**src/rtl/spi_target_frontend.sv**
```systemverilog
// SPI target byte engine: oversampled SCLK/CS/MOSI, 8-bit MSB-first frames, SCLK idle low, sample on falling edge.
// Optional MISO output-enable port and hold-in-idle behaviour under `SPI_TARGET_MISO_OE_EN.
module spi_target_frontend #(
  parameter int SYNC_STAGES = 2
) (
  input  logic       clk_i,
  input  logic       rst_i,
  input  logic [7:0] tx_data_i,
  input  logic       tx_valid_i,
  output logic       tx_ready_o,
  output logic [7:0] rx_data_o,
  output logic       rx_valid_o,
  output logic       underrun_o,
  output logic       abort_o,
  input  logic       spi_cs_i,
  input  logic       spi_clk_i,
  input  logic       spi_mosi_i,
  output logic       spi_miso_o
`ifdef SPI_TARGET_MISO_OE_EN
  ,
  output logic       spi_miso_oe_o
`endif
);

  typedef enum logic [1:0] {IDLE, SELECTED, SHIFT} state_t;

  state_t state, state_next;

  logic [SYNC_STAGES-1:0] sclk_sync, cs_sync, mosi_sync;
  logic sclk_p, cs_p;
  logic sclk_s, cs_s, mosi_s;
  logic rise, fall, cs_on, cs_off;

  logic [7:0] tx_shift, rx_shift, hold_data;
  logic       hold_full;
  logic [3:0] bit_cnt;

  logic do_load, do_shift_tx, do_sample, byte_done, do_abort;
  logic clear_rx, set_cnt, clr_cnt;

  // NOTE: every flop uses non-blocking assignment so all registers see pre-edge values.
  always_ff @(posedge clk_i or posedge rst_i) begin
    if (rst_i) begin
      sclk_sync <= '0;
      cs_sync   <= '0;
      mosi_sync <= '0;
      sclk_p    <= 1'b0;
      cs_p      <= 1'b0;
    end else begin
      sclk_sync <= {sclk_sync[SYNC_STAGES-2:0], spi_clk_i};
      cs_sync   <= {cs_sync[SYNC_STAGES-2:0], spi_cs_i};
      mosi_sync <= {mosi_sync[SYNC_STAGES-2:0], spi_mosi_i};
      sclk_p    <= sclk_sync[SYNC_STAGES-1];
      cs_p      <= cs_sync[SYNC_STAGES-1];
    end
  end

  assign sclk_s = sclk_sync[SYNC_STAGES-1];
  assign cs_s   = cs_sync[SYNC_STAGES-1];
  assign mosi_s = mosi_sync[SYNC_STAGES-1];
  assign rise   = sclk_s & ~sclk_p;
  assign fall   = ~sclk_s & sclk_p;
  assign cs_on  = cs_s & ~cs_p;
  assign cs_off = ~cs_s & cs_p;

  always_ff @(posedge clk_i or posedge rst_i) begin
    if (rst_i) state <= IDLE;
    else       state <= state_next;
  end

  // NOTE: every output of this block gets a default first so no latch is inferred.
  always_comb begin
    state_next  = state;
    do_load     = 1'b0;
    do_shift_tx = 1'b0;
    do_sample   = 1'b0;
    byte_done   = 1'b0;
    do_abort    = 1'b0;
    clear_rx    = 1'b0;
    set_cnt     = 1'b0;
    clr_cnt     = 1'b0;
    if (cs_off || !cs_s) begin
      // Deselect beats any SCLK edge seen in the same cycle.
      state_next = IDLE;
      clr_cnt    = 1'b1;
      do_abort   = (state != IDLE) && (bit_cnt != 4'd0) && (bit_cnt < 4'd8);
    end else begin
      case (state)
        IDLE: begin
          if (cs_on) begin
            do_load    = 1'b1;
            set_cnt    = 1'b1;
            clear_rx   = 1'b1;
            state_next = SELECTED;
          end
        end
        SELECTED: begin
          if (rise) state_next = SHIFT;
        end
        SHIFT: begin
          if (rise && bit_cnt < 4'd8) do_shift_tx = 1'b1;
          if (fall) begin
            do_sample = 1'b1;
            if (bit_cnt == 4'd1) begin
              byte_done  = 1'b1;
              do_load    = 1'b1;
              set_cnt    = 1'b1;
              state_next = SELECTED;
            end
          end
        end
        default: state_next = IDLE;
      endcase
    end
  end

  always_ff @(posedge clk_i or posedge rst_i) begin
    if (rst_i) begin
      tx_shift   <= 8'h00;
      rx_shift   <= 8'h00;
      hold_data  <= 8'h00;
      hold_full  <= 1'b0;
      bit_cnt    <= 4'd0;
      rx_data_o  <= 8'h00;
      rx_valid_o <= 1'b0;
      underrun_o <= 1'b0;
      abort_o    <= 1'b0;
    end else begin
      rx_valid_o <= 1'b0;
      underrun_o <= 1'b0;
      abort_o    <= do_abort;

      if (do_load) begin
        tx_shift   <= hold_full ? hold_data : 8'h00;
        hold_full  <= 1'b0;
        underrun_o <= ~hold_full;
      end else if (do_shift_tx) begin
        tx_shift <= {tx_shift[6:0], 1'b0};
      end

      // An accept coinciding with a load lands after the load, so it waits for the next boundary.
      if (tx_valid_i && !hold_full) begin
        hold_data <= tx_data_i;
        hold_full <= 1'b1;
      end

      if (clear_rx)       rx_shift <= 8'h00;
      else if (do_sample) rx_shift <= {rx_shift[6:0], mosi_s};

      if (clr_cnt)        bit_cnt <= 4'd0;
      else if (set_cnt)   bit_cnt <= 4'd8;
      else if (do_sample) bit_cnt <= bit_cnt - 4'd1;

      if (byte_done) begin
        rx_data_o  <= {rx_shift[6:0], mosi_s};
        rx_valid_o <= 1'b1;
      end
    end
  end

  assign tx_ready_o = ~hold_full;

`ifdef SPI_TARGET_MISO_OE_EN
  // tx_shift is frozen in IDLE, so MISO keeps its last bit while the pad is released.
  assign spi_miso_oe_o = (state != IDLE);
  assign spi_miso_o    = tx_shift[7];
`else
  assign spi_miso_o    = (state != IDLE) ? tx_shift[7] : 1'b0;
`endif

endmodule

```
**config.mk**
```make
export PLATFORM = asap7
export DESIGN_NAME = spi_target_frontend
export DESIGN_NICKNAME = d
export VERILOG_FILES = /design/src/rtl/spi_target_frontend.sv
export SDC_FILE = /design/constraint.sdc
export NUM_CORES = 1
export LEC_CHECK = 0
export ABC_AREA = 1
export BUFFER_PORTS_ARGS = -buffer_cell BUFx3_ASAP7_75t_R
export CAP_MARGIN = 20
export CORE_MARGIN = 1.5
export CORE_UTILIZATION = 53
export CORNER = TC
export DETAILED_ROUTE_END_ITERATION = 8
export PLACE_DENSITY = 0.78
export SYNTH_ARGS = -nofsm -noshare
export SYNTH_HDL_FRONTEND = slang
export SYNTH_SLANG_ARGS = --single-unit
```
**constraint.sdc**
```tcl
# times in ps, capacitances in fF
create_clock -name clk_i -period 270 [get_ports clk_i]
set_input_delay 54 -clock clk_i [delete_from_list [all_inputs] [get_ports clk_i]]
set_output_delay 54 -clock clk_i [all_outputs]
set_load 10 [all_outputs]
```
==> results.md, run 1 <==
* Clk buf depth at 2
* Hold Crit Start: spi_cs_i
* Layout cell share with drive strength beyond 1 at 26.22%
* Num ports at 27
* Syn Area/Cell at around 0.15 µm²
* Lkg Pwr at 29.74 nW
* CP max FO at 7
* Depth of the CTS H-tree at 2
* Worst vdd ir at between 3 and 4 mV
* Routed vias at approximately 2100
* Worst skew pair latency at about 58 ps
* WL/cell at roughly 1.3 µm
* Pin count of the biggest net entering global routing at 26
* Final-report hold violation count at 0
* Overflow after GRT at 0
* Hold path depth at 2
* Syn. warnings at 1
* F_max at 3.780 GHz
* Final std cells w/o fill at 386
* Final HPWL DP at between 300 and 400 µm
* GRT Total Usage at 5.466%
* Worst hold slack at approximately 3.4 ps
* Final critical path time including I/O delays and setup at between 200 and 300 ps
* Synth top cells by count: DFFASRHQNx1 (49), INVx1 (38), NOR2x1 (32), AO21x1 (19), NAND2x1 (13)
* Post-synth top flop: DFFASRHQNx1
* Vias in the first global route at 2011
* First-pass GRT wire length at roughly 900 µm
* Worst Hold Class: input pin to flip-flop
* Area leader, netlist: DFFASRHQNx1
* Length in cells of the worst reg-to-reg path at 8
* PD cells at about 12000 nW/µm²
* Post-route DRC at 0
* Hold worst-path end: cs_sync[0]
* Routed wire length at 515 µm
* TritonRoute pass-1 iters at 3
* Setup CP Type: flip-flop to flip-flop
* Outcome: completed
* Port Buffers at 26
* Crit Reg-Reg Startpoint: state[1]
* Worst Path Arrival at 304 ps
* Row count at 29
* Most common cell in the netlist: DFFASRHQNx1
* Worst r2r dst: tx_shift[3]
* Vias per inst at roughly 5.6
* RSZ-0062 raised after global routing: yes
* Period utilization at 97.97%
* Final clock skew at ~6.7 ps
* Slew headroom at 65.67%
* ANT nets after route at 0
* Total core area at 63.00 µm²
* Die footprint at between 100 and 150 µm²
* Final max-slew violation count at 0
* Synth unique cells at 26
* # clock sinks at 49
* Flop2flop setup slack at approximately 5.5 ps
* Num CTS Buffers at 5
* Final GP Congestion at approximately 0.53
* Clock transition at path regs at ~45 ps
* CP Launch Point: state[1]
* Cell count after synthesis at 233
* CP Data Required Time at 309 ps
* P&R area growth vs syn at 24.06%
* Post-synthesis register bit count at just under 50
* Starting density of the core at a little over half
* Initial DRC count at 41
* Endpoints failing setup at 0
* Nets at 341
* Die W at about 11 µm
* Die extent in y at 11.07 µm
* Worst slew pin tran at ~110 ps
* Post-synthesis sequential area ratio at a little over half
* CTS tree: built
* Synth top area share at 53.78%
* Fin worst setup slack at 5.469 ps
* Setup crit start kind: flip-flop
* DP Cell Count at roughly 370
* MaxCap Viol Count at 0
* Dpl cell area at about 41 µm²
* Placement Setup Slack at 10.14 ps
* Power, Total at about 0.00051 W
* CTS root buffer: BUFx2
* Synth area leaders: DFFASRHQNx1 (54%), NOR2x1 (8.1%), AO21x1 (4.8%)
* Design area at between 40 and 50 µm²
* Synthesized cell area at 34.54 µm²
* N_diodes at 0
* Crit end category: flip-flop
* Async set-or-reset flop fraction in the synthesized netlist at 100.0%
-- what timing repair did --
item                                   in CTS  in global routing
endpoints found under the hold margin       3                  2
gates resized for setup                     2                  2
pin swaps                                   0                  1
setup endpoints to repair                   1                  7
setup buffers                               1                  6
hold buffers                                3                  2
cloned                                      0                  0
-- worst max path at each step --
stage,to,slack (ps),cells past startpoint
4_1_cts,spi_miso_o,4,3
6_report,tx_shift[3],5,8
3_5_place_dp,tx_shift[3],10,7
3_3_place_gp,tx_shift[3],15,6
5_1_grt,tx_shift[3],-2,8
2_1_floorplan,tx_shift[3],0.1,6
-- power by group --
part	internal [W]	total [W]	switching, W	leakage, nW
combinational	0.0000721	0.000158	0.0000862	21.0
sequential	0.000203	0.000229	0.0000260	7.75
clock	0.0000494	0.000119	0.0000698	1.01
total	0.000325	0.000506	0.000182	29.7
-- layout make-up --
cell class                 count  area (µm²)
fill                         336       20.15
sequential                    49       18.57
multi-input combinational    133       13.38
timing repair buffer          47       4.272
tie                           49       2.143
inverter                      42       1.939
tap                           58       1.691
clock buffer                   7      0.7436
clock inverter                 1      0.1021
-- kinds of logic (layout without fill, tap and decap cells) --
kind of cell	count (synthesis)	count (layout)	share of synthesized area [%]
and+or+nand+nor	75	75	19.88
AOI/OAI and AO/OA	57	57	18.24
buffers and inverters	50	97	7.514
DFF	49	49	53.78
other	1	49	0.1266
xor gates and xnor gates	1	1	0.4643
-- sequential cells by signal, summed over array words and instances, names as in the netlist --
signal,flops
cs_sync,2
abort_o,1
underrun_o,1
sclk_p,1
hold_data,8
bit_cnt,4
rx_shift,7
hold_full,1
cs_p,1
state,2
sclk_sync,2
rx_data_o,8
tx_shift,8
rx_valid_o,1
mosi_sync,2
-- cell usage in the layout, fill, tap and decap left out --
cell / n
AOI22x1: 4
OA211x2: 1
TIEHIx1: 49
OA21x2: 3
AOI21x1: 10
NAND3x1: 1
INVx1: 36
NAND2x2: 4
AO22x1: 7
AO21x1: 19
OR2x2: 8
OAI22x1: 1
NOR2x1: 32
DFFASRHQNx1: 49
OR3x1: 3
BUFx8: 1
NOR2x2: 1
NAND2x1: 12
BUFx2: 10
INVx5: 1
INVx2: 5
BUFx3: 38
AND2x2: 7
BUFx6f: 4
INVx3: 1
OAI21x1: 12
BUFx10: 1
XNOR2x2: 1
AND3x1: 7
-- routing by layer --
| layer | wire (µm) | GRT usage [%] |
|---|---|---|
| M7 | 0 | 0 |
| M6 | 0 | 0 |
| M5 | 9 | 1.215 |
| M4 | 47 | 2.188 |
| M3 | 254 | 10.68 |
| M2 | 204 | 12.65 |
-- worst max-delay path: stages (launching register included) --
cell and delay [ps]:
DFFASRHQNx1 74, BUFx3 29, NOR2x1 13, NAND2x1 16, OAI21x1 22, AOI21x1 37, INVx3 23, OAI21x1 19
NAND2x2 12
-- per-stage QoR --
stage	TNS [ps]	utilization, %
2_1_floorplan	0	-
3_3_place_gp	0	65.05
3_5_place_dp	0	65.05
4_1_cts	0	66.84
5_1_grt	-3.393	68.02
6_report	0	68.02
Note: power is estimated with default switching activity, not from simulation.
==> run 2: changes to the inputs <==
--- a/config.mk
+++ b/config.mk
@@ -5,7 +5,6 @@
 export SDC_FILE = /design/constraint.sdc
 export NUM_CORES = 1
 export LEC_CHECK = 0
-export ABC_AREA = 1
 export BUFFER_PORTS_ARGS = -buffer_cell BUFx3_ASAP7_75t_R
 export CAP_MARGIN = 20
 export CORE_MARGIN = 1.5
==> run 2 against run 1 <==
Fmax grew 2.3%; register-to-register slack gained 9.6 ps; sequential power grew 7%; utilization shrank 1.3 points; critical path depth shrank 6; first-iteration DRC count shrank 4.9%; total power shrank 4.8%; cell count shrank 13%; wire length shrank 8.9%; critical path type is now flip-flop to primary output; critical endpoint is now spi_miso_o; highest routed layer unchanged.
==> results.md, run 2 <==
* Nets at between 200 and 300
* Final GP Congestion at 0.5019
* GRT Total Usage at 5.017%
* Syn Area/Cell at approximately 0.17 µm²
* First-pass GRT wire length at about 800 µm
* Post-synth top flop: DFFASRHQNx1
* Crit end category: primary output
* CP top delay family: flip-flops
* Synth area leaders: DFFASRHQNx1 (56%), OA21x2 (5.2%), NAND2x1 (5.0%)
* Depth of the CTS H-tree at 2
* Synth top area share at roughly 56%
* CTS root buffer: BUFx2
* Cell count after synthesis at slightly below 200
* Worst skew pair latency at between 50 and 60 ps
* Post-synthesis register bit count at 49
* # clock sinks at between 40 and 50
* Final critical path time including I/O delays and setup at roughly 260 ps
* Area leader, netlist: DFFASRHQNx1
* Num ports at 27
* Slowest CP cell: DFFASRHQNx1
* Post-CTS resize count at 0
* CP max stage delay at approximately 93 ps
* Clk buf depth at 2
* Worst slew pin tran at approximately 150 ps
* Final-report hold violation count at 0
* Design area at 39.79 µm²
* Fin worst setup slack at 11.47 ps
* Post-synthesis sequential area ratio at a little under three fifths
* Worst Hold Class: input pin to flip-flop
* Period utilization at 95.75%
* Slew headroom at between 50% and 60%
* Routed wire length at 469 µm
* Die W at between 10 and 15 µm
* N_diodes at 0
* Synth top cells by count: DFFASRHQNx1 (49), INVx1 (20), NAND2x1 (19), OA21x2 (17), AND3x1 (12)
* Dpl cell area at 38.84 µm²
* RSZ-0062 raised after global routing: no
* Most common cell in the netlist: DFFASRHQNx1
* CTS tree: built
* Vias per inst at between 5 and 6
* CP max FO at 8
* Setup TNS at 0 ps
* Post-route DRC at 0
* Final clock skew at 5.053 ps
* TritonRoute pass-1 iters at 4
* Initial DRC count at 39
* Starting density of the core at 55.97%
* Die footprint at ~120 µm²
* P&R area growth vs syn at 19.27%
* Synth unique cells at 30
* Clock transition at path regs at about 39 ps
* Lkg Pwr at around 27 nW
* MaxCap Viol Count at 0
* Port Buffers at 26
* Worst Path Buf+Inv at 1
* Setup crit start kind: flip-flop
* Overflow after GRT at 0
* Worst vdd ir at around 2.6 mV
* WL/cell at roughly 1.4 µm
* CP Cell Sequence: AOI21x1, BUFx3
* Top flop regs: hold_data: 8 flops, rx_data_o: 8 flops, tx_shift: 8 flops
* Setup CP Type: flip-flop to primary output
* Total core area at approximately 60 µm²
* ANT nets after route at 0
* Outcome: completed
* Most frequent cells in the layout: DFFASRHQNx1 (49), TIEHIx1 (49), BUFx3 (34)
* Fillers at 336
* Routed vias at about 1900
* Synthesized cell area at about 33 µm²
* Async set-or-reset flop fraction in the synthesized netlist at 100.0%
* PD cells at 12120 nW/µm²
* Final HPWL DP at between 300 and 400 µm
* Worst Path Arrival at approximately 200 ps
* F_max at ~3.9 GHz
* CP Data Required Time at ~220 ps
* Syn. warnings at 1
* Vias in the first global route at around 1900
* Endpoints failing setup at 0
* Row count at 28
* Die extent in y at 10.93 µm
* Layout cell share with drive strength beyond 1 at between 30 and 40%
* Pin count of the biggest net entering global routing at 41
* Placement Setup Slack at 24.74 ps
* Final max-slew violation count at 0
* Num CTS Buffers at 5
[run 2: cell types whose count changed after synthesis, moves of 6 or more]
cell	before	now
AO21x1	19	5
AO21x2	0	8
AO22x1	7	0
AOI211x1	0	8
AOI21x1	10	3
INVx1	38	20
NAND2x1	13	19
NOR2x1	32	10
OA21x2	3	17
OR2x2	8	0
[run 2: metrics by stage]
| step | util, % | instances | power [W] | hold slack, ps |
|---|---|---|---|---|
| global placement | 65.17 | 326 | 0.0003908 | 47.00 |
| finish | 66.76 | 337 | 0.0004824 | 7.009 |
| detailed placement | 65.17 | 326 | 0.0003930 | 48.32 |
| CTS | 66.61 | 336 | 0.0004848 | 4.719 |
| global route | 66.76 | 337 | 0.0004989 | 2.332 |
| floorplan | - | 246 | 0.0003750 | 43.62 |
[run 2: path summary, 6_finish.rpt]
check,from,to,slack [ps],cells after the start
max in group asynchronous,rst_i,bit_cnt[1],184,4
max,state[0],spi_miso_o,11,2
min reg2reg,mosi_sync[0],mosi_sync[1],45,1
max reg2reg,cs_sync[1],rx_data_o[0],15,5
min in group asynchronous,rst_i,rx_data_o[1],13,3
min,spi_cs_i,cs_sync[0],7,2
[run 2: cell type report]
class	instances	area (µm²)	share of cell area (%)
sequential	49	18.57	46.68
multi-input combinational	115	12.22	30.71
timing repair buffer	40	3.558	8.941
tie	49	2.143	5.387
tap	56	1.633	4.104
inverter	22	1.094	2.748
clock buffer	6	0.5686	1.429
[run 2: power by group]
| part | total [W] | internal (W) | leakage, nW | switching, W |
|---|---|---|---|---|
| Clock | 0.0000953 | 0.0000346 | 0.648 | 0.0000608 |
| Combinational | 0.000143 | 0.0000715 | 18.9 | 0.0000711 |
| Sequential | 0.000245 | 0.000214 | 7.89 | 0.0000306 |
[run 2: layer usage]
layer	vias up	wire length, µm	global-route usage [%]
M1	772	-	-
M2	1065	170	10.16
M3	86	244	10.39
M4	15	36	2.049
M5	0	17	1.842
M6	0	0	0
M7	-	0	0
[run 2: timing repair]
action	CTS	global route
setup buffers	0	1
endpoints found under the setup margin	0	1
hold buffers	4	0
endpoints found under the hold margin	12	0
[run 2: cells by family after synthesis]
group,share of synthesized area [%]
and+or+nand+nor,17.70
AOI/OAI and AO/OA,17.96
DFF,55.68
buffers and inverters,7.561
xor gates and xnor gates,0.9615
other,0.1311
==> run 3: changes to the inputs <==
==> constraint.sdc (replaced) <==
# times in ps, capacitances in fF
create_clock -name clk_i -period 215 [get_ports clk_i]
set_input_delay 43 -clock clk_i [delete_from_list [all_inputs] [get_ports clk_i]]
set_output_delay 43 -clock clk_i [all_outputs]
set_load 10 [all_outputs]
==> run 3 against run 2 <==
Non-clock buffer count increased by 42; register-to-register slack got worse by 38 ps; first-iteration DRC count rose by 79%; flip-flop and latch count unchanged; wire length rose by 16%; combinational power grew 48%; via count is 13% higher; largest power group unchanged; setup slack lost 50 ps; sequential share of layout area down 5.9 points; cell count is 14% higher; the flow now finishes with violations (negative setup slack).
==> results.md, run 3 (synthesized netlist as in run 2, its figures left out) <==
* Most frequent cells in the layout: DFFASRHQNx1 (49), TIEHIx1 (49), BUFx3 (43)
* P&R area growth vs syn at 36.41%
* Routed vias at between 2000 and 2500
* TritonRoute pass-1 iters at 3
* Final critical path time including I/O delays and setup at roughly 250 ps
* Slew headroom at between 70 and 80%
* MaxCap Viol Count at 0
* ANT nets after route at 0
* Initial DRC count at 70
* Worst Hold Class: input pin to flip-flop
* Starting density of the core at around 56%
* Wire length on M3 at 287 µm
* Crit Reg-Reg Startpoint: state[1]
* Final clock skew at ~6.0 ps
* Period utilization at 118.1%
* Wl on M2 at 201 µm
* CTS tree: built
* F_max at between 3 and 4 GHz
* Slowest CP cell: DFFASRHQNx1
* Num CTS Buffers at 5
* Setup TNS at -472.7 ps
* Die footprint at 119.5 µm²
* CP max FO at 3
* Final max-slew violation count at 0
* Final-report hold violation count at 0
* CP Launch Point: state[0]
* Clk buf depth at 2
* First-pass GRT wire length at between 800 and 900 µm
* Outcome: finished with violations
* Fin worst setup slack at -38.92 ps
* RSZ-0062 raised after global routing: yes
* Post-route DRC at 0
* CP Cell Sequence: BUFx6f, BUFx6f, AOI21x1, BUFx6f
* Final core occ at 76.35%
* CTS root buffer: BUFx2
* Length in cells of the worst reg-to-reg path at 7
* Crit end category: primary output
* Num ports at 27
* Worst hold slack at between 10 and 15 ps
* Endpoints failing setup at 31
* Routed wire length at 546 µm
* Port Buffers at 26
* Worst slew pin tran at roughly 94 ps
* Final HPWL DP at 353.3 µm
* Placement Setup Slack at -22.02 ps
* Total core area at 59.60 µm²
* N_diodes at 0
* Lkg Pwr at around 38 nW
* Cell mode on critical path: BUFx6f
* Row count at 28
* Setup crit start kind: flip-flop
* Hold Crit Start: spi_cs_i
* WL/cell at around 1.4 µm
* Nets at 340
* Die extent in y at roughly 11 µm
* Layout cell share with drive strength beyond 1 at 42.81%
* CP Data Required Time at approximately 170 ps
* M4 WL at between 40 and 50 µm
* CP max stage delay at approximately 74 ps
* Violations in the final reports: negative setup slack
* Overflow after GRT at 0
* Hold path depth at 3
* Pin count of the biggest net entering global routing at 50
* Worst skew pair latency at between 50 and 60 ps
* Worst vdd ir at 3.598 mV
* # clock sinks at 49
* PD cells at ~15000 nW/µm²
* Final GP Congestion at 0.5152
* GRT Total Usage at 5.493%
* Worst Path Arrival at 211 ps
* Depth of the CTS H-tree at 2
* Vias in the first global route at roughly 2100
* Die W at 10.93 µm
* Top flop regs: hold_data: 8 flops, rx_data_o: 8 flops, tx_shift: 8 flops
* Setup CP Type: flip-flop to primary output
* Clock transition at path regs at between 40 and 50 ps
* Vias per inst at between 5 and 6
==> run 3: final timing paths <==
path,endpoint,slack [ps]
hold reg to reg,cs_sync[1],44
hold / removal,cs_sync[0],13
max in group asynchronous,sclk_sync[1],157
setup / recovery,spi_miso_o,-39
min in group asynchronous,rx_valid_o,17
setup reg to reg,tx_shift[4],-23
==> run 3: timing repair <==
item,CTS,global route
setup buffers,9,5
hold buffers,14,1
cloned,4,0
pin swaps,9,6
setup endpoints to repair,31,38
endpoints found under the hold margin,11,1
resized for setup,20,26
==> run 3: final cells by class <==
| class | count | area [µm²] |
|---|---|---|
| clock buffers | 8 | 0.8456 |
| fillers | 269 | 14.10 |
| inverters | 22 | 1.123 |
| multi-input cells | 117 | 12.83 |
| flip-flops and latches | 49 | 18.57 |
| well taps | 56 | 1.633 |
| tie cells | 49 | 2.143 |
| repair buffers | 82 | 8.354 |
==> run 3: critical path, delay by kind of cell (launching register included) <==
family,cells,cell delay [ps]
buffers and inverters,3,67
AO/OA/AOI/OAI,1,12
flip-flops,1,74
==> run 3: per-stage QoR <==
stage	power [W]	cell area [µm²]	instances
finish	0.0006660	45.50	383
floorplan	0.0004743	35.60	246
global placement	0.0005040	40.58	343
global route	0.0006880	45.50	383
CTS	0.0006646	44.26	378
detailed placement	0.0005051	40.58	343
==> run 3: power by group <==
part / switching, W / internal (W) / leakage [nW] / total (W)
clock network: 0.0000808 / 0.0000672 / 1.02 / 0.000148
registers: 0.0000389 / 0.000268 / 7.89 / 0.000307
logic: 0.0000990 / 0.000112 / 29.5 / 0.000211
==> run 3: metal layers <==
| metal | vias to the layer above | global-route usage [%] | share of wire [%] |
|---|---|---|---|
| M5 | 0 | 1.433 | 2.4 |
| M2 | 1219 | 11.92 | 37 |
| M7 | - | 0 | 0 |
| M4 | 18 | 2.016 | 7.7 |
| M6 | 0 | 0 | 0 |
| M1 | 864 | - | - |
| M3 | 97 | 11.32 | 53 |
